==> src/rtl/stream_min_max_tracker_pkg.sv <==
// Shared definitions for the stream min/max tracker.
//   state_t        : FSM encoding (IDLE / ACC / DONE)
//   DEF_WORD_SIZE  : default data word width
//   DEF_CNT_W      : default beat counter / index width
package stream_min_max_tracker_pkg;

  typedef enum logic [1:0] {
    S_IDLE = 2'd0,
    S_ACC  = 2'd1,
    S_DONE = 2'd2
  } state_t;

  localparam int DEF_WORD_SIZE = 32;
  localparam int DEF_CNT_W     = 16;

endpackage

==> src/rtl/stream_min_max_tracker_cmp.sv <==
// Unsigned magnitude comparator used by the stream min/max tracker.
//   A, B    : operands (unsigned, WORD_SIZE bits)
//   A_lt_B  : A < B
//   A_gt_B  : A > B
//   A_eq_B  : A == B
module word_magnitude_cmp #(
  parameter int WORD_SIZE = 32
) (
  input  logic [WORD_SIZE-1:0] A,
  input  logic [WORD_SIZE-1:0] B,
  output logic                 A_lt_B,
  output logic                 A_gt_B,
  output logic                 A_eq_B
);

  assign A_lt_B = (A < B);
  assign A_gt_B = (A > B);
  assign A_eq_B = (A == B);

endmodule

==> src/rtl/stream_min_max_tracker.sv <==
// Stream min/max tracker: consumes a framed stream of unsigned words and, at
// end of frame, presents min/max values, their first-occurrence indices, the
// beat count, an all-equal flag and a counter-saturation flag.
//   clk, rst_n                     : clock, async active-low reset
//   in_valid/in_ready/in_data/in_last : input beat handshake
//   out_valid/out_ready            : result record handshake
//   out_min/out_max                : extremes of the frame
//   out_min_idx/out_max_idx        : 0-based index of first occurrence
//   out_count                      : beats in frame (saturating)
//   out_all_eq                     : every beat equal
//   out_sat                        : beat counter saturated
//
// state  | meaning
// -------+-----------------------------------------------
// IDLE   | waiting for first beat of a frame
// ACC    | accumulating beats, min/max tracking active
// DONE   | record presented, waiting for out_ready
module stream_min_max_tracker
  import stream_min_max_tracker_pkg::*;
#(
  parameter int WORD_SIZE = DEF_WORD_SIZE,
  parameter int CNT_W     = DEF_CNT_W
) (
  input  logic                 clk,
  input  logic                 rst_n,
  input  logic                 in_valid,
  output logic                 in_ready,
  input  logic [WORD_SIZE-1:0] in_data,
  input  logic                 in_last,
  output logic                 out_valid,
  input  logic                 out_ready,
  output logic [WORD_SIZE-1:0] out_min,
  output logic [WORD_SIZE-1:0] out_max,
  output logic [CNT_W-1:0]     out_min_idx,
  output logic [CNT_W-1:0]     out_max_idx,
  output logic [CNT_W-1:0]     out_count,
  output logic                 out_all_eq,
  output logic                 out_sat
);

  localparam logic [CNT_W-1:0] CNT_MAX = {CNT_W{1'b1}};

  state_t               r_state;
  state_t               w_next;
  logic                 r_init;
  logic [WORD_SIZE-1:0] r_min;
  logic [WORD_SIZE-1:0] r_max;
  logic [CNT_W-1:0]     r_min_idx;
  logic [CNT_W-1:0]     r_max_idx;
  logic [CNT_W-1:0]     r_count;
  logic                 r_sat;

  logic w_accept;
  logic w_load_first;
  logic w_acc_beat;
  logic w_lt_min;
  logic w_gt_min;
  logic w_eq_min;
  logic w_lt_max;
  logic w_gt_max;
  logic w_eq_max;
  logic w_mm_lt;
  logic w_mm_gt;
  logic w_mm_eq;

  word_magnitude_cmp #(.WORD_SIZE(WORD_SIZE)) u_cmp_min (
    .A      (in_data),
    .B      (r_min),
    .A_lt_B (w_lt_min),
    .A_gt_B (w_gt_min),
    .A_eq_B (w_eq_min)
  );

  word_magnitude_cmp #(.WORD_SIZE(WORD_SIZE)) u_cmp_max (
    .A      (in_data),
    .B      (r_max),
    .A_lt_B (w_lt_max),
    .A_gt_B (w_gt_max),
    .A_eq_B (w_eq_max)
  );

  word_magnitude_cmp #(.WORD_SIZE(WORD_SIZE)) u_cmp_mm (
    .A      (r_min),
    .B      (r_max),
    .A_lt_B (w_mm_lt),
    .A_gt_B (w_mm_gt),
    .A_eq_B (w_mm_eq)
  );

  // in_ready must stay low while reset is held and only rise on the first
  // clock after release, so a one-bit flag records that a clock has been seen.
  always_ff @(posedge clk or negedge rst_n) begin
    if (!rst_n) begin
      r_init  <= 1'b0;
      r_state <= S_IDLE;
    end else begin
      r_init  <= 1'b1;
      r_state <= w_next;
    end
  end

  always_comb begin
    w_next = r_state;
    case (r_state)
      S_IDLE: if (w_accept) w_next = in_last ? S_DONE : S_ACC;
      S_ACC:  if (w_accept && in_last) w_next = S_DONE;
      S_DONE: if (out_ready) w_next = S_IDLE;
      default: w_next = S_IDLE;
    endcase
  end

  always_comb begin
    in_ready     = r_init && (r_state != S_DONE);
    out_valid    = (r_state == S_DONE);
    w_accept     = in_valid && in_ready;
    w_load_first = w_accept && (r_state == S_IDLE);
    w_acc_beat   = w_accept && (r_state == S_ACC);
    // Held registers are stale in IDLE; suppress the flag so reset reads 0.
    out_all_eq   = w_mm_eq && (r_state != S_IDLE);
  end

  always_ff @(posedge clk or negedge rst_n) begin
    if (!rst_n) begin
      r_min     <= '0;
      r_max     <= '0;
      r_min_idx <= '0;
      r_max_idx <= '0;
      r_count   <= '0;
      r_sat     <= 1'b0;
    end else if (w_load_first) begin
      r_min     <= in_data;
      r_max     <= in_data;
      r_min_idx <= '0;
      r_max_idx <= '0;
      r_count   <= CNT_W'(1);
      r_sat     <= 1'b0;
    end else if (w_acc_beat) begin
      // The current count is this beat's index (clamped once saturated).
      if (w_lt_min) begin
        r_min     <= in_data;
        r_min_idx <= r_count;
      end
      if (w_gt_max) begin
        r_max     <= in_data;
        r_max_idx <= r_count;
      end
      if (r_count == CNT_MAX) r_sat   <= 1'b1;
      else                    r_count <= r_count + CNT_W'(1);
    end
  end

  assign out_min     = r_min;
  assign out_max     = r_max;
  assign out_min_idx = r_min_idx;
  assign out_max_idx = r_max_idx;
  assign out_count   = r_count;
  assign out_sat     = r_sat;

endmodule

==> config.mk <==
export PLATFORM = asap7
export DESIGN_NAME = stream_min_max_tracker
export DESIGN_NICKNAME = d
export VERILOG_FILES = /design/src/rtl/stream_min_max_tracker_pkg.sv /design/src/rtl/stream_min_max_tracker_cmp.sv /design/src/rtl/stream_min_max_tracker.sv
export SDC_FILE = /design/constraint.sdc
export NUM_CORES = 1
export LEC_CHECK = 0
export ABC_CLOCK_PERIOD_IN_PS = 1640
export BUFFER_PORTS_ARGS = -buffer_cell BUFx2_ASAP7_75t_R
export CAP_MARGIN = 20
export CORE_MARGIN = 1
export CORE_UTILIZATION = 62
export CORNER = WC
export CTS_CLUSTER_SIZE = 12
export DETAILED_ROUTE_END_ITERATION = 16
export PLACE_DENSITY = 0.88
export SKIP_CTS_REPAIR_TIMING = 1
export SLEW_MARGIN = 15
export SYNTH_ARGS = -nofsm -noshare
export SYNTH_HDL_FRONTEND = slang
export SYNTH_HIERARCHICAL = 1
export SYNTH_MINIMUM_KEEP_SIZE = 0
export SYNTH_SLANG_ARGS = --single-unit
==> constraint.sdc <==
# times in ps, capacitances in fF
create_clock -name clk -period 1640 [get_ports clk]
set_clock_uncertainty 15 [all_clocks]
set_input_delay 246 -clock clk [delete_from_list [all_inputs] [get_ports clk]]
set_output_delay 246 -clock clk [all_outputs]
set_load 0.5 [all_outputs]
==> asap7_excerpts/config.mk <==
# Some lines of asap7/config.mk
# The design's config.mk overrides what is set with ?=.
export DONT_USE_CELLS          = *x1p*_ASAP7* *xp*_ASAP7*
export DONT_USE_CELLS          += SDF* ICG*
export IO_PLACER_H             ?= M4
export IO_PLACER_V             ?= M5
export MIN_ROUTING_LAYER       ?= M2
export MIN_CLK_ROUTING_LAYER   ?= M4
export MAX_ROUTING_LAYER       ?= M7
==> asap7_excerpts/tech.lef <==
# Some lines of asap7/lef/asap7_tech_1x_201209.lef
LAYER M1
  TYPE ROUTING ;
  DIRECTION VERTICAL ;
  PITCH 0.036 ;
  WIDTH 0.018 ;
END M1
LAYER M2
  TYPE ROUTING ;
  DIRECTION HORIZONTAL ;
  WIDTH 0.018 ;
  PITCH 0.045 0.036 ;
END M2
LAYER M3
  TYPE ROUTING ;
  DIRECTION VERTICAL ;
  PITCH 0.036 ;
  WIDTH 0.018 ;
END M3
LAYER M4
  TYPE ROUTING ;
  DIRECTION HORIZONTAL ;
  PITCH 0.048 ;
  WIDTH 0.024 ;
END M4
LAYER M5
  TYPE ROUTING ;
  DIRECTION VERTICAL ;
  PITCH 0.048 ;
  WIDTH 0.024 ;
END M5
LAYER M6
  TYPE ROUTING ;
  DIRECTION HORIZONTAL ;
  PITCH 0.064 ;
  WIDTH 0.032 ;
END M6
LAYER M7
  TYPE ROUTING ;
  DIRECTION VERTICAL ;
  PITCH 0.064 ;
  WIDTH 0.032 ;
  TYPE ROUTING ;
  DIRECTION VERTICAL ;
END M7
# Some lines of asap7/lef/asap7sc7p5t_28_R_1x_220121a.lef
SITE asap7sc7p5t
  CLASS CORE ;
  SIZE 0.054 BY 0.270 ;
END asap7sc7p5t
==> asap7_excerpts/setRC.tcl <==
# Some lines of asap7/setRC.tcl
# Resistance in kohm and capacitance in fF, per um of wire. Final timing uses extracted values instead.
set_layer_rc -layer M2 -resistance 4.62311E-02 -capacitance 1.84542E-01
set_layer_rc -layer M3 -resistance 3.63251E-02 -capacitance 1.53955E-01
set_layer_rc -layer M4 -resistance 2.03083E-02 -capacitance 1.89434E-01
set_layer_rc -layer M5 -resistance 1.93005E-02 -capacitance 1.71593E-01
set_layer_rc -layer M6 -resistance 1.18619E-02 -capacitance 1.76146E-01
set_layer_rc -layer M7 -resistance 1.25311E-02 -capacitance 1.47030E-01
set_wire_rc -signal -resistance 3.23151E-02 -capacitance 1.73323E-01
set_wire_rc -clock -resistance 5.13971E-02 -capacitance 1.44549E-01
==> asap7_excerpts/cells.lib <==
/* An excerpt, not the whole library; the values are those that the flow read. It holds, for a
   selection of cell families, the type with the most total area after synthesis of the first run.
   It also covers part of the worst setup path after synthesis of the first run. Delay tables are
   given for some arcs of that path, cut to the rows and columns near its slews and loads. Where
   several tables fit an arc's edges, the slowest sets its delay; tables that set no delay on this
   path are left out. The other tables are samples, cut to their first index points. All files have
   the units and conditions of the first. Everything else is left out. */
/* asap7/lib/NLDM/asap7sc7p5t_AO_RVT_SS_nldm_211120.lib.gz */
library (asap7sc7p5t_AO_RVT_SS_nldm_211120) {
  delay_model : table_lookup;
  capacitive_load_unit (1,ff);
  leakage_power_unit : "1pW";
  time_unit : "1ps";
  voltage_unit : "1V";
  input_threshold_pct_fall : 50;
  input_threshold_pct_rise : 50;
  nom_temperature : 100;
  nom_voltage : 0.63;
  output_threshold_pct_fall : 50;
  output_threshold_pct_rise : 50;
  slew_lower_threshold_pct_fall : 10;
  slew_lower_threshold_pct_rise : 10;
  slew_upper_threshold_pct_fall : 90;
  slew_upper_threshold_pct_rise : 90;
  operating_conditions (PVT_0P63V_100C) {
    process : 1;
    temperature : 100;
    voltage : 0.63;
  }
  lu_table_template (delay_template_7x7_x1) {
    variable_1 : input_net_transition;
    variable_2 : total_output_net_capacitance;
  }
  cell (AO21x1_ASAP7_75t_R) {
    area : 0.08748;
    leakage_power () {
      value : 1595.57;
    }
    pin (Y) {
      direction : output;
      function : "(A1 * A2) + (B)";
      timing () {
        related_pin : "B";
        timing_sense : positive_unate;
        timing_type : combinational;
        when : "(!A1 * A2)";
        cell_rise (delay_template_7x7_x1) {
          index_1 ("5, 10, 20");
          index_2 ("0.72, 1.44, 2.88");
          values ( \
            "19.6543, 24.6058, 34.0038", \
            "21.4816, 26.4092, 35.837", \
            "25.0036, 29.9268, 39.3891" \
          );
        }
      }
    }
    pin (A1) {
      direction : input;
      capacitance : 0.514506;
    }
    pin (A2) {
      direction : input;
      capacitance : 0.528252;
    }
    pin (B) {
      direction : input;
      capacitance : 0.529141;
    }
  }
}
/* asap7/lib/NLDM/asap7sc7p5t_INVBUF_RVT_SS_nldm_220122.lib.gz */
library (asap7sc7p5t_INVBUF_RVT_SS_nldm_211120) {
  lu_table_template (delay_template_7x7_x1) {
    variable_1 : input_net_transition;
    variable_2 : total_output_net_capacitance;
  }
  power_lut_template (power_template_7x7_x1) {
    variable_1 : input_transition_time;
    variable_2 : total_output_net_capacitance;
  }
  cell (BUFx2_ASAP7_75t_R) {
    area : 0.0729;
    pin (Y) {
      direction : output;
      function : "A";
      timing () {
        related_pin : "A";
        timing_sense : positive_unate;
        timing_type : combinational;
        cell_rise (delay_template_7x7_x1) {
          index_1 ("5, 10, 20, 40, 80, 160");
          index_2 ("2.88, 5.76, 11.52");
          values ( \
            "29.7048, 39.3654, 58.0474", \
            "31.6256, 41.1868, 59.9505", \
            "35.1704, 44.8399, 63.53", \
            "41.9959, 51.6744, 70.2806", \
            "52.3365, 62.1418, 80.8792", \
            "66.7068, 76.5867, 95.437" \
          );
        }
      }
    }
    pin (A) {
      direction : input;
      capacitance : 0.5065;
    }
  }
  cell (INVx1_ASAP7_75t_R) {
    area : 0.04374;
    leakage_power () {
      value : 707.158;
    }
    pin (Y) {
      direction : output;
      function : "!A";
      internal_power () {
        related_pin : "A";
        rise_power (power_template_7x7_x1) {
          index_1 ("5, 10, 20");
          index_2 ("0.72, 1.44, 2.88");
          values ( \
            "0.0958784, 0.0973585, 0.0984107", \
            "0.0931376, 0.0952473, 0.0964876", \
            "0.0899971, 0.0914557, 0.09301" \
          );
        }
      }
    }
    pin (A) {
      direction : input;
      capacitance : 0.578766;
    }
  }
}
/* asap7/lib/NLDM/asap7sc7p5t_OA_RVT_SS_nldm_211120.lib.gz */
library (asap7sc7p5t_OA_RVT_SS_nldm_211120) {
  lu_table_template (delay_template_7x7_x1) {
    variable_1 : input_net_transition;
    variable_2 : total_output_net_capacitance;
  }
  cell (OA211x2_ASAP7_75t_R) {
    area : 0.11664;
    pin (Y) {
      direction : output;
      function : "(A1 * B * C) + (A2 * B * C)";
      timing () {
        related_pin : "B";
        timing_sense : positive_unate;
        timing_type : combinational;
        when : "(A1 * A2 * C)";
        cell_fall (delay_template_7x7_x1) {
          index_1 ("20, 40");
          index_2 ("1.44, 2.88");
          values ( \
            "57.5715, 63.7942", \
            "64.5959, 70.8144" \
          );
        }
      }
    }
    pin (A1) {
      direction : input;
      capacitance : 0.452518;
    }
    pin (A2) {
      direction : input;
      capacitance : 0.481403;
    }
    pin (B) {
      direction : input;
      capacitance : 0.364942;
    }
    pin (C) {
      direction : input;
      capacitance : 0.375156;
    }
  }
}
/* asap7/lib/NLDM/asap7sc7p5t_SEQ_RVT_SS_nldm_220123.lib */
library (asap7sc7p5t_SEQ_RVT_SS_nldm_220123) {
  power_lut_template (passive_power_template_7x1) {
    variable_1 : input_transition_time;
  }
  cell (DFFASRHQNx1_ASAP7_75t_R) {
    area : 0.37908;
    leakage_power () {
      value : 4004.39;
    }
    pin (QN) {
      direction : output;
      function : "IQN";
    }
    pin (CLK) {
      direction : input;
      capacitance : 0.433982;
      internal_power () {
        when : "(!D * !RESETN * !SETN * !QN)";
        rise_power (passive_power_template_7x1) {
          index_1 ("5, 10");
          values ( \
            "0.212268, 0.210696" \
          );
        }
      }
    }
    pin (D) {
      direction : input;
      capacitance : 0.527811;
    }
    pin (RESETN) {
      direction : input;
      capacitance : 0.704025;
    }
    pin (SETN) {
      direction : input;
      capacitance : 1.02641;
    }
    ff (IQN,IQNN) {
      clear : "!SETN";
      clocked_on : "CLK";
      next_state : "!D";
      preset : "!RESETN";
    }
  }
}
/* asap7/lib/NLDM/asap7sc7p5t_SIMPLE_RVT_SS_nldm_211120.lib.gz */
library (asap7sc7p5t_SIMPLE_RVT_SS_nldm_211120) {
  lu_table_template (delay_template_7x7_x1) {
    variable_1 : input_net_transition;
    variable_2 : total_output_net_capacitance;
  }
  cell (AND2x2_ASAP7_75t_R) {
    area : 0.08748;
    leakage_power () {
      value : 2258.46;
    }
    pin (Y) {
      direction : output;
      function : "(A * B)";
    }
    pin (A) {
      direction : input;
      capacitance : 0.447496;
    }
    pin (B) {
      direction : input;
      capacitance : 0.490388;
    }
  }
  cell (AND4x2_ASAP7_75t_R) {
    area : 0.11664;
    pin (Y) {
      direction : output;
      function : "(A * B * C * D)";
      timing () {
        related_pin : "B";
        timing_sense : positive_unate;
        timing_type : combinational;
        cell_fall (delay_template_7x7_x1) {
          index_1 ("20, 40");
          index_2 ("1.44, 2.88, 5.76");
          values ( \
            "30.8959, 35.3208, 43.0195", \
            "37.7258, 42.1994, 49.9245" \
          );
        }
      }
    }
    pin (A) {
      direction : input;
      capacitance : 0.551918;
    }
    pin (B) {
      direction : input;
      capacitance : 0.510145;
    }
    pin (C) {
      direction : input;
      capacitance : 0.506516;
    }
    pin (D) {
      direction : input;
      capacitance : 0.524189;
    }
  }
  cell (XNOR2x1_ASAP7_75t_R) {
    area : 0.17496;
    leakage_power () {
      value : 3323.63;
    }
    pin (Y) {
      direction : output;
      function : "(A * B) + (!A * !B)";
    }
    pin (A) {
      direction : input;
      capacitance : 1.3931;
    }
    pin (B) {
      direction : input;
      capacitance : 1.40192;
    }
  }
}
# [After elaboration in Yosys (flattened, before gate mapping)]
# Index checks and enable logic that the tools add are counted.
[totals] ff_bits=116
[classes] addsub=1 n_lt_le_gt_ge=2 eq_ne=9 mux=23 reduce_logical=17
[op_table] operator="two-way mux 32 bit" n=6
[op_table] operator="two-way mux 16 bit" n=9
[op_table] operator="== test 32 bit" n=1
[op_table] operator="> comparator 32 bit" n=1
[op_table] operator="< comparator 32 bit" n=1
[op_table] operator="adder 16 x 1 -> 16 bit, second input constant" n=1
[op_table] operator="== test 16 bit, second input constant" n=1
[op_table] operator="nonzero test 2 bit" n=5
[op_table] operator="two-way mux 2 bit" n=4
[op_table] operator="!= test 2 bit, second input constant" n=4
[op_table] operator="AND reduction 2 bit" n=4
[op_table] operator="logical AND 1 bit" n=6
[op_table] operator="case mux 2 bit (3 select lines)" n=1
[op_table] operator="two-way mux 1 bit" n=3
[op_table] operator="AND reduction 3 bit" n=1
[op_table] operator="== test 2 x 1 -> 1 bit, second input constant" n=1
[op_table] operator="== test 2 bit, second input constant" n=1
[op_table] operator="zero test 2 bit" n=1
[op_table] operator="!= test 2 x 1 -> 1 bit, second input constant" n=1

# [Depth between registers and ports, before layout]
# Gate-level depths: netlist of the first run.
[logic_depth] depth_word=6 mapped_depth=12 ltp_nobuf=10

# [Modules after synthesis]
# Netlist of the first run, hierarchy kept.
[modules_own_cells] mod="stream_min_max_tracker" instances=1 cells_each=540 area_per_inst_um2=76.807 seq_area_each_um2=43.973
[modules_own_cells] mod="word_magnitude_cmp" instances=3 cells_each=127 area_per_inst_um2=13.399 seq_area_each_um2=0.000

# [Worst setup path before layout of the first run]
# No wires, ideal clock.
[synth_path] kind="in2reg" startpoint="input port in_data[22]" endpoint="register r_min[11] (netlist: out_min[11])" setup_ps=35.0 arrival_time_ps=692.0 t_required_ps=1590.0 setup_slack_ps=898.0 cell_stages=11 cell_sequence="XNOR2x1 -> OA211x2 -> OA211x2 -> AND4x2 -> OA211x2 -> NOR3x1 -> OA21x2 -> BUFx2 -> BUFx2 -> AND2x2 -> AO21x1"
[synth_via] elab_chain_len=3
[synth_rtl] item="from (decl)" line="stream_min_max_tracker.sv:28" text="input logic [WORD_SIZE-1:0] in_data,"
[synth_rtl] item="< comparator 32 bit" line="stream_min_max_tracker_cmp.sv:16" text="assign A_lt_B = (A < B);"
[synth_rtl] item="named net w_lt_min" line="stream_min_max_tracker.sv:56" text="logic w_lt_min;"
[synth_rtl] item="nonzero test 2 bit (no line)"
[synth_rtl] item="AND reduction 2 bit (no line)"
[synth_rtl] item="to (signal assigned)" line="stream_min_max_tracker.sv:131" text="r_min <= in_data;"
[synth_rtl] item="to (signal assigned)" line="stream_min_max_tracker.sv:140" text="r_min <= in_data;"
[synth_rtl] item="to (decl)" line="stream_min_max_tracker.sv:46" text="logic [WORD_SIZE-1:0] r_min;"
# The timed path passes the listed nets, and every way through them passes these cells.
# A chain may end at the register's enable or synchronous reset.

# [Worst setup path after layout of the first run]
[layout_path] startpoint="input port in_data[23]" endpoint="register r_max[23] (netlist: out_max[23])"
[layout_via] elab_chain_len=3 elab_cells_between_ends=6 cone_classes="1 x order compare; 3 x mux; 2 x reduce/logical"
[layout_rtl] item="> comparator 32 bit" line="stream_min_max_tracker_cmp.sv:17" text="assign A_gt_B = (A > B);"
[layout_rtl] item="named net w_gt_max" line="stream_min_max_tracker.sv:60" text="logic w_gt_max;"
[layout_rtl] item="nonzero test 2 bit (no line)"
[layout_rtl] item="AND reduction 2 bit (no line)"
[layout_rtl] item="to (signal assigned)" line="stream_min_max_tracker.sv:132" text="r_max <= in_data;"
[layout_rtl] item="to (signal assigned)" line="stream_min_max_tracker.sv:144" text="r_max <= in_data;"
[layout_rtl] item="to (decl)" line="stream_min_max_tracker.sv:47" text="logic [WORD_SIZE-1:0] r_max;"
# The timed path passes the listed nets, and every way through them passes these cells. The select of a mux whose other input is x is not followed.

# [Cells and area after synthesis of the first run, for the excerpt's cell types]
[synth_cells_by_type] lib_cell="DFFASRHQNx1" n=116 total_area_um2=43.973
[synth_cells_by_type] lib_cell="INVx1" n=229 total_area_um2=10.016
[synth_cells_by_type] lib_cell="AO21x1" n=114 total_area_um2=9.973
[synth_cells_by_type] lib_cell="AND2x2" n=86 total_area_um2=7.523
[synth_cells_by_type] lib_cell="XNOR2x1" n=37 total_area_um2=6.474
[synth_cells_by_type] lib_cell="OA211x2" n=37 total_area_um2=4.316
[synth_cells_by_type] lib_cell="BUFx2" n=25 total_area_um2=1.822
[synth_cells_by_type] lib_cell="AND4x2" n=6 total_area_um2=0.700
[synth_cells_by_type] lib_cell="types not in the excerpt (31)" n=271 total_area_um2=32.207
[synth_cells_by_type] lib_cell="all cells" n=921 total_area_um2=117.004

# [Slew, load and delay along the worst setup path after synthesis of the first run]
# No wires, ideal clock.
[synth_launch] kind="in2reg" input_arrival_ps=246.0
[synth_arcs] lib_cell="XNOR2x1" pins="A to Y" edge_in_out="fall to fall" input_slew_ps=0.0 fanout=1 load_fF=0.37 cell_delay_ps=22.5 out_arrival_ps=268.5
[synth_arcs] lib_cell="OA211x2" pins="C to Y" edge_in_out="fall to fall" input_slew_ps=22.0 fanout=2 load_fF=0.87 cell_delay_ps=58.5 out_arrival_ps=327.0
[synth_arcs] lib_cell="OA211x2" pins="B to Y" edge_in_out="fall to fall" input_slew_ps=21.6 fanout=3 load_fF=1.53 cell_delay_ps=58.5 out_arrival_ps=385.5
[synth_arcs] lib_cell="AND4x2" pins="B to Y" edge_in_out="fall to fall" input_slew_ps=25.0 fanout=2 load_fF=1.57 cell_delay_ps=33.0 out_arrival_ps=418.6
[synth_arcs] lib_cell="OA211x2" pins="C to Y" edge_in_out="fall to fall" input_slew_ps=14.7 fanout=2 load_fF=2.05 cell_delay_ps=61.2 out_arrival_ps=479.7
[synth_arcs] lib_cell="NOR3x1" pins="A to Y" edge_in_out="fall to rise" input_slew_ps=27.7 fanout=2 load_fF=1.42 cell_delay_ps=24.1 out_arrival_ps=503.8
[synth_arcs] lib_cell="OA21x2" pins="A2 to Y" edge_in_out="rise to rise" input_slew_ps=34.8 fanout=3 load_fF=1.52 cell_delay_ps=39.4 out_arrival_ps=543.2
[synth_arcs] lib_cell="BUFx2" pins="A to Y" edge_in_out="rise to rise" input_slew_ps=19.8 fanout=10 load_fF=5.10 cell_delay_ps=42.6 out_arrival_ps=585.8
[synth_arcs] lib_cell="BUFx2" pins="A to Y" edge_in_out="rise to rise" input_slew_ps=41.8 fanout=10 load_fF=4.90 cell_delay_ps=49.2 out_arrival_ps=635.0
[synth_arcs] lib_cell="AND2x2" pins="B to Y" edge_in_out="rise to rise" input_slew_ps=40.7 fanout=1 load_fF=0.53 cell_delay_ps=35.7 out_arrival_ps=670.7
[synth_arcs] lib_cell="AO21x1" pins="B to Y" edge_in_out="rise to rise" input_slew_ps=13.0 fanout=1 load_fF=0.53 cell_delay_ps=21.2 out_arrival_ps=692.0
[synth_capture] arrival_time_ps=692.0 t_required_ps=1590.0 setup_slack_ps=898.0

==> reports/metrics.cfg, run 1 <==
[layout]
final_design_area_no_fill_um2 = 132
multi_input_area_um2 = 53.1
instances_no_fill = 1209
fin_util = 0.768
post_route_cells_drive_above_1_share = 0.353
area_delta_synth_final_pct = 20.4
n_antenna_cell = 0
filler_cell_count = 880
nets = 1137
final-seq-area_um2 = 44.0

[synth]
synth.cell_area_um2 = 109
yosysWarnings = 35
avgSynthCellArea_um2 = 0.130
mapped_cells = 843

[die]
design.core.area_um2 = 171
pin_count = 153
std_cell_rows = 48
chipWidth_um = 15.3
die_height_um = 15.3
design.die.area_um2 = 233
initial_core_util = 0.638

[clock_network]
clk_pin_slew_worst_setup_hold_paths_ps = 22
ctsLongestPathBuffers = 2
cts_htree_levels = 4
cts-root-buf = BUFx4_ASAP7_75t_R
cts-buffers-inserted = 17
clk_sink_count = 116
clock_tree_from_tritoncts = built
clk_latency_ps = 123

[global_routing]
grt.overflow.total = 0
grt_pass1_vias = 7535
global_route_usage_over_all_layers = 0.125
pin_count_of_the_biggest_net_entering_global_routing = 73
grt_first_pass_wirelength_um = 3700

[placed_design]
place.detailed.instances = 1173
place_hpwl_um = 1740
finalWeightedCongestion = 0.583
place_ws_ps = 681
port-buffer-count = 152
dpl-instance-area_um2 = 125

[setup_path]
worstReg2RegEnd = out_max[23]$_DFFE_PN0P_
required_ps = 1707
crit_path_start_kind = input port
worst-setup-path-type = input port to flip-flop
worstRegToRegCells = 11
critical_path.reg2reg.startpoint = out_max[22]$_DFFE_PN0P_
slowest_delay_ps = 126
worst_path_most_repeated_cell = OA211x2_ASAP7_75t_R
worstPathMaxFanout = 26
worst-r2r-setup-slack_ps = 836
cp_data_arrival_time_ps = 914
critical-path-slowest-cell = BUFx2_ASAP7_75t_R
crit_chain = BUFx2 -> XNOR2x1 -> OA211x2 -> OA211x2 -> AND4x2 -> OA211x2 -> OA31x2 -> OAI21x1 -> BUFx2 -> OR2x2 -> OA21x2
worst_setup_path_end_kind = flip-flop

[timing]
max_freq_mhz = 1180
tightest_slew_ps = 254
final_critical_path_setup_slack_ps = 793
setup_viol_count_final = 0
finalCritPeriodShare = 0.517
rsz0062_at_grt = no
post-route-min-period_ps = 847
finalHoldViolations = 0
tns_ps = 0
maxSlewViolCount = 0
slew_headroom = 0.205

[route]
wl_per_instance_um = 1.94
drt_first_iter_violations = 279
number_of_remaining_drc_errors = 0
drt-pass1-iter-count = 4
antenna_violating_nets_post_route = 0
post_drt_via_cell_ratio = 6.99
num_vias = 8451
routed_wirelength_um = 2350

[hold_path]
min-delay-path-class = flip-flop to flip-flop
worst_hold_path.num_cells = 1
worst_hold_startpoint = out_count[15]$_DFFE_PN0P_
sink_of_the_worst_hold_path = out_count[15]$_DFFE_PN0P_

[flow_run]
maxCapViolCount = 0

[run_status]
outcome = finished clean

[pwr]
vdd.ir_drop.worst_mv = 0.739
power_density_nw_per_um2 = 1880
power_leakage_nw = 1380

## layout by cell type (no fill, tap or decap), drive strengths merged
cell type,n
BUF,181
OA21,17
OA211,36
OR3,9
NOR3,1
AND3,52
CKINVDC,2
AO22,14
AO221,10
INV,213
DFFASRHQN,116
AOI21,11
TIEHI,117
AND4,12
XOR2,9
AO21,110
AND2,80
OA31,1
OAI21,10
MAJ,10
OR5,2
XNOR2,59
OR4,5
OR2,12
AO211,4
AO32,3
AOI22,3
NAND2,6
AND5,2
NAND3,2
NOR2,4
## stage by stage
| step | hold WS (ps) | power, mW |
|---|---|---|
| detailed placement | 80.6 | 0.172 |
| floorplan | 70.1 | 0.148 |
| global placement | 78.4 | 0.171 |
| finish | 80.8 | 0.247 |
| global route | 82.1 | 0.256 |
| CTS | 80.8 | 0.247 |
## how the worst max path moves through the flow
stage,start,endpoint
after global routing,in_data[23],out_max[23]$_DFFE_PN0P_
after detailed placement,in_data[23],out_max[23]$_DFFE_PN0P_
final,in_data[23],out_max[23]$_DFFE_PN0P_
after floorplan,in_data[22],out_min[11]$_DFFE_PN0P_
after global placement,in_data[23],out_max[23]$_DFFE_PN0P_
after CTS,in_data[23],out_max[23]$_DFFE_PN0P_
## area by class of cell
class	count	area share
multi-input cells	484	0.403
flip-flops and latches	116	0.334
repair buffers	160	0.0919
inverters	204	0.0678
tie cells	117	0.0389
clock buffers	21	0.0318
well taps	96	0.0213
clock inverters	11	0.0112
## flip-flops by register name, summed over array words and instances (netlist names)
signal	flops
out_count	16
out_max	32
out_max_idx	16
out_min	32
out_min_idx	16
out_sat	1
r_init	1
r_state	2
## layer usage
layer,vias up,GRT usage,wire length [um]
M6,0,0,0
M4,110,0.0311,340
M5,0,0.0377,95
M2,4547,0.303,784
M7,-,0,0
M1,3061,-,-
M3,733,0.242,1130
## worst max-delay path: cells and delay by family
family / cells / cell delay (ps)
XOR/XNOR: 1 / 37
AND/OR/NAND/NOR: 2 / 93
buffers and inverters: 2 / 166
AO/OA/AOI/OAI: 6 / 365
## power by group
part,switching (mW),internal (mW),total [mW],leakage (nW)
registers,0.00413,0.0654,0.0698,246
clock network,0.0302,0.0446,0.0749,104
logic,0.0499,0.0516,0.103,1030
Note: power is estimated with default switching activity, not from simulation.
==> run 2, diff against run 1 <==
--- a/config.mk
+++ b/config.mk
@@ -5,15 +5,16 @@
 export SDC_FILE = /design/constraint.sdc
 export NUM_CORES = 1
 export LEC_CHECK = 0
-export ABC_CLOCK_PERIOD_IN_PS = 1640
+export ABC_AREA = 1
+export ABC_CLOCK_PERIOD_IN_PS = 756
 export BUFFER_PORTS_ARGS = -buffer_cell BUFx2_ASAP7_75t_R
 export CAP_MARGIN = 20
 export CORE_MARGIN = 1
-export CORE_UTILIZATION = 62
+export CORE_UTILIZATION = 53
 export CORNER = WC
 export CTS_CLUSTER_SIZE = 12
 export DETAILED_ROUTE_END_ITERATION = 16
-export PLACE_DENSITY = 0.88
+export PLACE_DENSITY = 0.79
 export SKIP_CTS_REPAIR_TIMING = 1
 export SLEW_MARGIN = 15
 export SYNTH_ARGS = -nofsm -noshare
==> constraint.sdc (replaced) <==
# times in ps, capacitances in fF
create_clock -name clk -period 756 [get_ports clk]
set_clock_uncertainty 15 [all_clocks]
set_input_delay 113.4 -clock clk [delete_from_list [all_inputs] [get_ports clk]]
set_output_delay 113.4 -clock clk [all_outputs]
set_load 0.5 [all_outputs]
==> run 2 against run 1 <==
Core utilization is 13 points lower. Critical endpoint is now out_all_eq. Die area up 29%. Synthesized cell count rose by 16%. Worst setup slack got worse by 680 ps. Power rose to 3.3 times the previous value. Largest cell class unchanged. Combinational power rose to 4.2 times the previous value. Cell count is 14% higher. Clock-buffer cell count decreased by 3. Design area is 12% higher. Sequential power increased to 3.3 times the previous value.
==> reports/metrics.cfg, run 2 <==
[timing]
tightest_slew_ps = 206  ; -48.4 ps
rsz0062_at_grt = no
maxSlewViolCount = 0  ; unchanged
post-route-min-period_ps = 647
tns_ps = 0  ; unchanged
max_freq_mhz = 1550
finalHoldViolations = 0  ; unchanged
setup_viol_count_final = 0  ; unchanged
slew_headroom = 0.356  ; +0.151
finalCritPeriodShare = 0.856

[layout]
area_delta_synth_final_pct = 17.9
final_common_cell = INVx1_ASAP7_75t_R
fin_util = 0.637  ; -0.131
multi_input_area_um2 = 66.7  ; +26%
final_design_area_no_fill_um2 = 147  ; +12%
instances_no_fill = 1373  ; +14%
final-seq-area_um2 = 44.0  ; unchanged
filler_cell_count = 1304  ; +48%
n_antenna_cell = 0  ; unchanged
post_route_cells_drive_above_1_share = 0.307  ; -0.0462
top_library_cells_by_usage_in_the_layout_fill_and_taps_aside = INVx1_ASAP7_75t_R (204), BUFx2_ASAP7_75t_R (155), NOR2x1_ASAP7_75t_R (139)
nets = 1285  ; +13%

[setup_path]
cp.buffers_inverters = 4  ; +2
worstPathMaxFanout = 4  ; -85%
slowest_delay_ps = 100  ; -26 ps
crit_chain = INVx1 -> INVx1 -> NAND2x1 -> OAI21x1 -> NOR3x1 -> INVx1 -> NOR2x1 -> NAND2x2 -> NOR2x2 -> OA21x2 -> BUFx2
worst-r2r-setup-slack_ps = 114  ; -722 ps
worst_setup_path_end_kind = output pin
required_ps = 628  ; -1079 ps
worst-setup-path-type = flip-flop to output pin
critical_path.reg2reg.startpoint = out_max[9]$_DFFE_PN0P_
worstRegToRegCells = 15  ; +4
crit_path_start_kind = flip-flop
startpoint = out_min[5]$_DFFE_PN0P_
cp_data_arrival_time_ps = 518  ; -395 ps
critical_path_cell_count = 11  ; unchanged
worstReg2RegEnd = out_max_idx[1]$_DFFE_PN0P_
timing.critical_path.to = out_all_eq
worst_path_most_repeated_cell = INVx1_ASAP7_75t_R
critical-path-slowest-cell = DFFASRHQNx1_ASAP7_75t_R
cp_top_family = buffers and inverters

[pwr]
power_density_nw_per_um2 = 5560  ; +200%
design_power_total_mw = 0.819  ; +230%
vdd.ir_drop.worst_mv = 2.05  ; +180%
power_leakage_nw = 1370  ; -0.57%

[die]
initial_core_util = 0.541  ; -0.0968
design.die.area_um2 = 301  ; +29%
chipWidth_um = 17.4  ; +14%
pin_count = 153  ; unchanged
std_cell_rows = 56  ; +17%
die_height_um = 17.4  ; +14%
design.core.area_um2 = 231  ; +35%

[route]
num_vias = 8354  ; -1.1%
drt_first_iter_violations = 154  ; -45%
number_of_remaining_drc_errors = 0  ; unchanged
post_drt_via_cell_ratio = 6.08  ; -13%
wl_per_instance_um = 1.67  ; -14%
drt-pass1-iter-count = 3  ; -1
routed_wirelength_um = 2300  ; -2.3%
antenna_violating_nets_post_route = 0  ; unchanged

[synth]
synth.cell_area_um2 = 125  ; +14%
avgSynthCellArea_um2 = 0.128  ; -1.2%
yosysWarnings = 35  ; unchanged
mapped_cells = 975  ; +16%

[global_routing]
global_route_usage_over_all_layers = 0.0952  ; -0.0294
grt.overflow.total = 0  ; unchanged
grt_first_pass_wirelength_um = 3770  ; +1.7%
pin_count_of_the_biggest_net_entering_global_routing = 59  ; -19%
grt_pass1_vias = 7936  ; +5.3%

[hold_path]
min-delay-path-class = input port to flip-flop
worst_hold_startpoint = out_ready

[clock_network]
clock_tree_from_tritoncts = built
clk_latency_ps = 123  ; about the same
clk_pin_slew_worst_setup_hold_paths_ps = 23  ; +2 ps
cts_htree_levels = 4  ; unchanged
ctsLongestPathBuffers = 2  ; unchanged
cts-root-buf = BUFx4_ASAP7_75t_R
cts-buffers-inserted = 17  ; unchanged
clk_sink_count = 116  ; unchanged

[flow_run]
maxCapViolCount = 0  ; unchanged

[placed_design]
place.detailed.instances = 1340  ; +14%
dpl-instance-area_um2 = 142  ; +13%
port-buffer-count = 152  ; unchanged
place_hpwl_um = 1810  ; +3.9%
finalWeightedCongestion = 0.564  ; -3.3%

[run_status]
outcome = finished clean

==> run 2: stage by stage <==
stage	hold WS [ps]	setup slack [ps]
finish	13.5	109
global route	8.82	82.9
CTS	0.536	104
detailed placement	89.9	101
global placement	90.9	110
floorplan	70.2	203
==> run 2: worst min path at each step <==
stage / endpoint / slack (ps) / cells after the start
global route: out_max[1]$_DFFE_PN0P_ / 9 / 2
finish: r_state[1]$_DFFE_PN0P_ / 13 / 3
detailed placement: out_max_idx[3]$_DFFE_PN0P_ / 90 / 2
global placement: out_min_idx[12]$_DFFE_PN0P_ / 91 / 2
CTS: out_max[21]$_DFFE_PN0P_ / 0.5 / 1
floorplan: out_count[0]$_DFFE_PN0P_ / 70 / 0
==> run 2: per-layer routing <==
metal	up-vias	wire length [um]	GRT usage
M1	3316	-	-
M2	4517	874	0.219
M3	427	1120	0.190
M4	94	219	0.0296
M5	0	82	0.0289
M6	0	0	0
M7	-	0	0
==> run 2: worst register-to-register path, stage delays in order, from the launching register on <==
cell and delay [ps]:
DFFASRHQNx1_ASAP7_75t_R 99, INVx1_ASAP7_75t_R 39, INVx2_ASAP7_75t_R 22, NOR2x1_ASAP7_75t_R 26
NOR2x1_ASAP7_75t_R 25, NAND2x1_ASAP7_75t_R 21, NOR2x1_ASAP7_75t_R 25, NAND2x2_ASAP7_75t_R 26
INVx2_ASAP7_75t_R 16, NAND2x2_ASAP7_75t_R 23, NOR2x2_ASAP7_75t_R 20, AOI21x1_ASAP7_75t_R 22
NOR2x1_ASAP7_75t_R 25, NOR2x2_ASAP7_75t_R 63, BUFx5_ASAP7_75t_R 84, OA21x2_ASAP7_75t_R 56
==> run 2: final cells by class <==
cell class,count,share of cell area
Multi-Input combinational cell,605,0.453
Tie cell,117,0.0347
Clock buffer,18,0.0241
Inverter,227,0.0704
Sequential cell,116,0.299
Timing Repair Buffer,164,0.0831
Tap cell,112,0.0222
Clock inverter,14,0.0143
==> run 2: where the power goes <==
| part | internal (mW) | switching [mW] |
|---|---|---|
| registers | 0.198 | 0.0299 |
| clock network | 0.0859 | 0.0710 |
| logic | 0.203 | 0.230 |
| total | 0.487 | 0.331 |
==> run 3, diff against run 2 <==
--- a/config.mk
+++ b/config.mk
@@ -10,11 +10,10 @@
 export BUFFER_PORTS_ARGS = -buffer_cell BUFx2_ASAP7_75t_R
 export CAP_MARGIN = 20
 export CORE_MARGIN = 1
-export CORE_UTILIZATION = 53
+export CORE_UTILIZATION = 35
 export CORNER = WC
 export CTS_CLUSTER_SIZE = 12
 export DETAILED_ROUTE_END_ITERATION = 16
-export PLACE_DENSITY = 0.79
 export SKIP_CTS_REPAIR_TIMING = 1
 export SLEW_MARGIN = 15
 export SYNTH_ARGS = -nofsm -noshare
==> run 3 against run 2 <==
The run now ends with hold timing unresolved. Cell count up 1.8%. Design area increased by 0.15%. Power increased by 0.29%. Clock power hardly changed. Sequential share of layout area is essentially flat. Critical path type unchanged. Critical endpoint unchanged. Highest routed layer unchanged.
==> reports/metrics.cfg, run 3 (synthesized netlist as in run 2, its figures left out) <==
[setup_path]
worst_setup_path_end_kind = output pin
cp_data_arrival_time_ps = 518  ; about the same
worstPathMaxFanout = 3  ; -1
required_ps = 628  ; about the same
worst-setup-path-type = flip-flop to output pin
slowest_delay_ps = 99  ; about the same
crit_chain = INVx1 -> INVx2 -> NOR2x1 -> NOR2x1 -> NAND2x1 -> NOR2x1 -> NAND2x2 -> INVx2 -> NAND2x2 -> NOR2x2 -> OA21x2 -> BUFx2
crit_path_start_kind = flip-flop
critical-path-slowest-cell = DFFASRHQNx1_ASAP7_75t_R
worst_path_most_repeated_cell = NOR2x1_ASAP7_75t_R

[timing]
finalHoldViolations = 3  ; +3
timing.hold.ws_ps = -0.775  ; -14.3 ps
tightest_slew_ps = 233  ; +26.6 ps
max_freq_mhz = 1550  ; +0.12%
post-route-min-period_ps = 646  ; -0.782 ps
slew_headroom = 0.273  ; -0.0831
tns_ps = 0  ; unchanged
finalCritPeriodShare = 0.855  ; -0.00103
maxSlewViolCount = 0  ; unchanged
rsz0062_at_grt = no
setup_viol_count_final = 0  ; unchanged

[clock_network]
clock_tree_from_tritoncts = built
cts-buffers-inserted = 17  ; unchanged
clk_pin_slew_worst_setup_hold_paths_ps = 22  ; about the same
clk_latency_ps = 124  ; about the same
clk_sink_count = 116  ; unchanged
ctsLongestPathBuffers = 2  ; unchanged
cts_htree_levels = 4  ; unchanged
cts-root-buf = BUFx4_ASAP7_75t_R

[pwr]
seq_power_share = 0.278  ; about the same
power_density_nw_per_um2 = 5570  ; +0.14%
power_leakage_nw = 1370  ; +0.35%
power.clock.fraction = 0.192  ; about the same
p_int_mw = 0.497  ; +2.2%
netSwitchingFraction = 0.393  ; -0.0114
switchingPower_mw = 0.322  ; -2.5%
combinationalPowerShare = 0.530  ; about the same
vdd.ir_drop.worst_mv = 1.32  ; -36%

[route]
wl_m4_um = 191  ; -13%
post_drt_via_cell_ratio = 5.96  ; -2.0%
wl_per_instance_um = 1.81  ; +8.3%
m2_wl_um = 1060  ; +21%
drt-pass1-iter-count = 2  ; -1
number_of_remaining_drc_errors = 0  ; unchanged
drt_first_iter_violations = 97  ; -37%
num_vias = 8336  ; -0.22%
routed_wirelength_um = 2530  ; +10%
m3RoutedLength_um = 1210  ; +7.9%
antenna_violating_nets_post_route = 0  ; unchanged

[layout]
final_common_cell = INVx1_ASAP7_75t_R
final_design_area_no_fill_um2 = 148  ; +0.15%
fin_util = 0.420  ; -0.217
n_antenna_cell = 0  ; unchanged
nets = 1286  ; +0.078%
area_delta_synth_final_pct = 18.0
post_route_cells_drive_above_1_share = 0.306  ; -0.000550
top_library_cells_by_usage_in_the_layout_fill_and_taps_aside = INVx1_ASAP7_75t_R (204), BUFx2_ASAP7_75t_R (158), NOR2x1_ASAP7_75t_R (139)

[placed_design]
dpl-instance-area_um2 = 143  ; +0.71%
finalWeightedCongestion = 0.566  ; +0.30%
place_hpwl_um = 1940  ; +7.2%
port-buffer-count = 152  ; unchanged

[global_routing]
pin_count_of_the_biggest_net_entering_global_routing = 67  ; +14%
global_route_usage_over_all_layers = 0.0724  ; -0.0228
grt.overflow.total = 0  ; unchanged
grt_first_pass_wirelength_um = 4050  ; +7.6%
grt_pass1_vias = 7991  ; +0.69%

[die]
design.core.area_um2 = 351  ; +52%
die_height_um = 20.9  ; +20%
design.die.area_um2 = 437  ; +45%
chipWidth_um = 20.9  ; +20%
pin_count = 153  ; unchanged
std_cell_rows = 69  ; +23%
initial_core_util = 0.356  ; -0.185

[hold_path]
min-delay-path-class = input port to asynchronous set/reset pin

[run_status]
outcome = finished with violations
violations = hold timing

[flow_run]
maxCapViolCount = 0  ; unchanged

run 3: cell types whose count changed in the layout (fill, tap and decap cells not counted), moves of 2 or more:
cell	before	now
INVx3_ASAP7_75t_R	9	11
CKINVDCx5p33_ASAP7_75t_R	2	0
BUFx3_ASAP7_75t_R	5	3
INVx6_ASAP7_75t_R	6	0
BUFx10_ASAP7_75t_R	16	18
BUFx8_ASAP7_75t_R	1	3
BUFx5_ASAP7_75t_R	3	1
BUFx2_ASAP7_75t_R	155	158
BUFx6f_ASAP7_75t_R	1	4
run 3: power by group through the flow:
| stage | clock network (mW) | registers [mW] | logic [mW] |
|---|---|---|---|
| 2_1_floorplan | 0 | 0.227 | 0.352 |
| 3_3_place_gp | 0 | 0.231 | 0.436 |
| 3_5_place_dp | 0 | 0.231 | 0.439 |
| 4_1_cts | 0.161 | 0.229 | 0.441 |
| 5_1_grt | 0.165 | 0.231 | 0.463 |
| 6_report | 0.158 | 0.228 | 0.435 |
run 3: path summary, 6_finish.rpt:
check	slack (ps)	end	start	cells after the start
worst max-delay path	110	out_all_eq	out_max[9]$_DFFE_PN0P_	12
worst max register to register	117	out_min[25]$_DFFE_PN0P_	out_min[9]$_DFFE_PN0P_	14
min in group clk	12	out_min[13]$_DFFE_PN0P_	in_data[13]	2
max in group asynchronous	543	out_max_idx[13]$_DFFE_PN0P_	rst_n	2
worst min register to register	91	out_min_idx[11]$_DFFE_PN0P_	out_min_idx[11]$_DFFE_PN0P_	2
worst min-delay path	-0.8	out_max[13]$_DFFE_PN0P_	rst_n	1
run 3: critical path: cells and delay by family, from the launching register on:
family / cells / cell delay, ps
and+or+nand+nor: 7 / 153
buffers and inverters: 4 / 113
DFF: 1 / 99
AOI/OAI and AO/OA: 1 / 26
run 3: layout make-up:
class	count	area, um^2
clock buffers	23	4.37
clock inverters	7	0.554
fillers	1839	204
inverters	227	10.4
multi-input cells	605	66.7
flip-flops and latches	116	44.0
well taps	138	4.02
tie cells	117	5.12
repair buffers	165	12.4
run 3: stage by stage:
stage | setup slack (ps) | cells | power [mW]
after floorplan | 203 | 1091 | 0.579
after global placement | 114 | 1368 | 0.667
after detailed placement | 110 | 1368 | 0.670
after CTS | 96.8 | 1398 | 0.830
after global routing | 77.8 | 1398 | 0.859
final | 110 | 1398 | 0.821
run 3: per-layer routing:
metal | vias to the layer above | track usage | share of wire
M1 | 3317 | - | -
M6 | 0 | 0 | 0
M2 | 4596 | 0.167 | 0.42
M3 | 339 | 0.144 | 0.48
M7 | - | 0 | 0
M5 | 0 | 0.0186 | 0.030
M4 | 84 | 0.0250 | 0.075
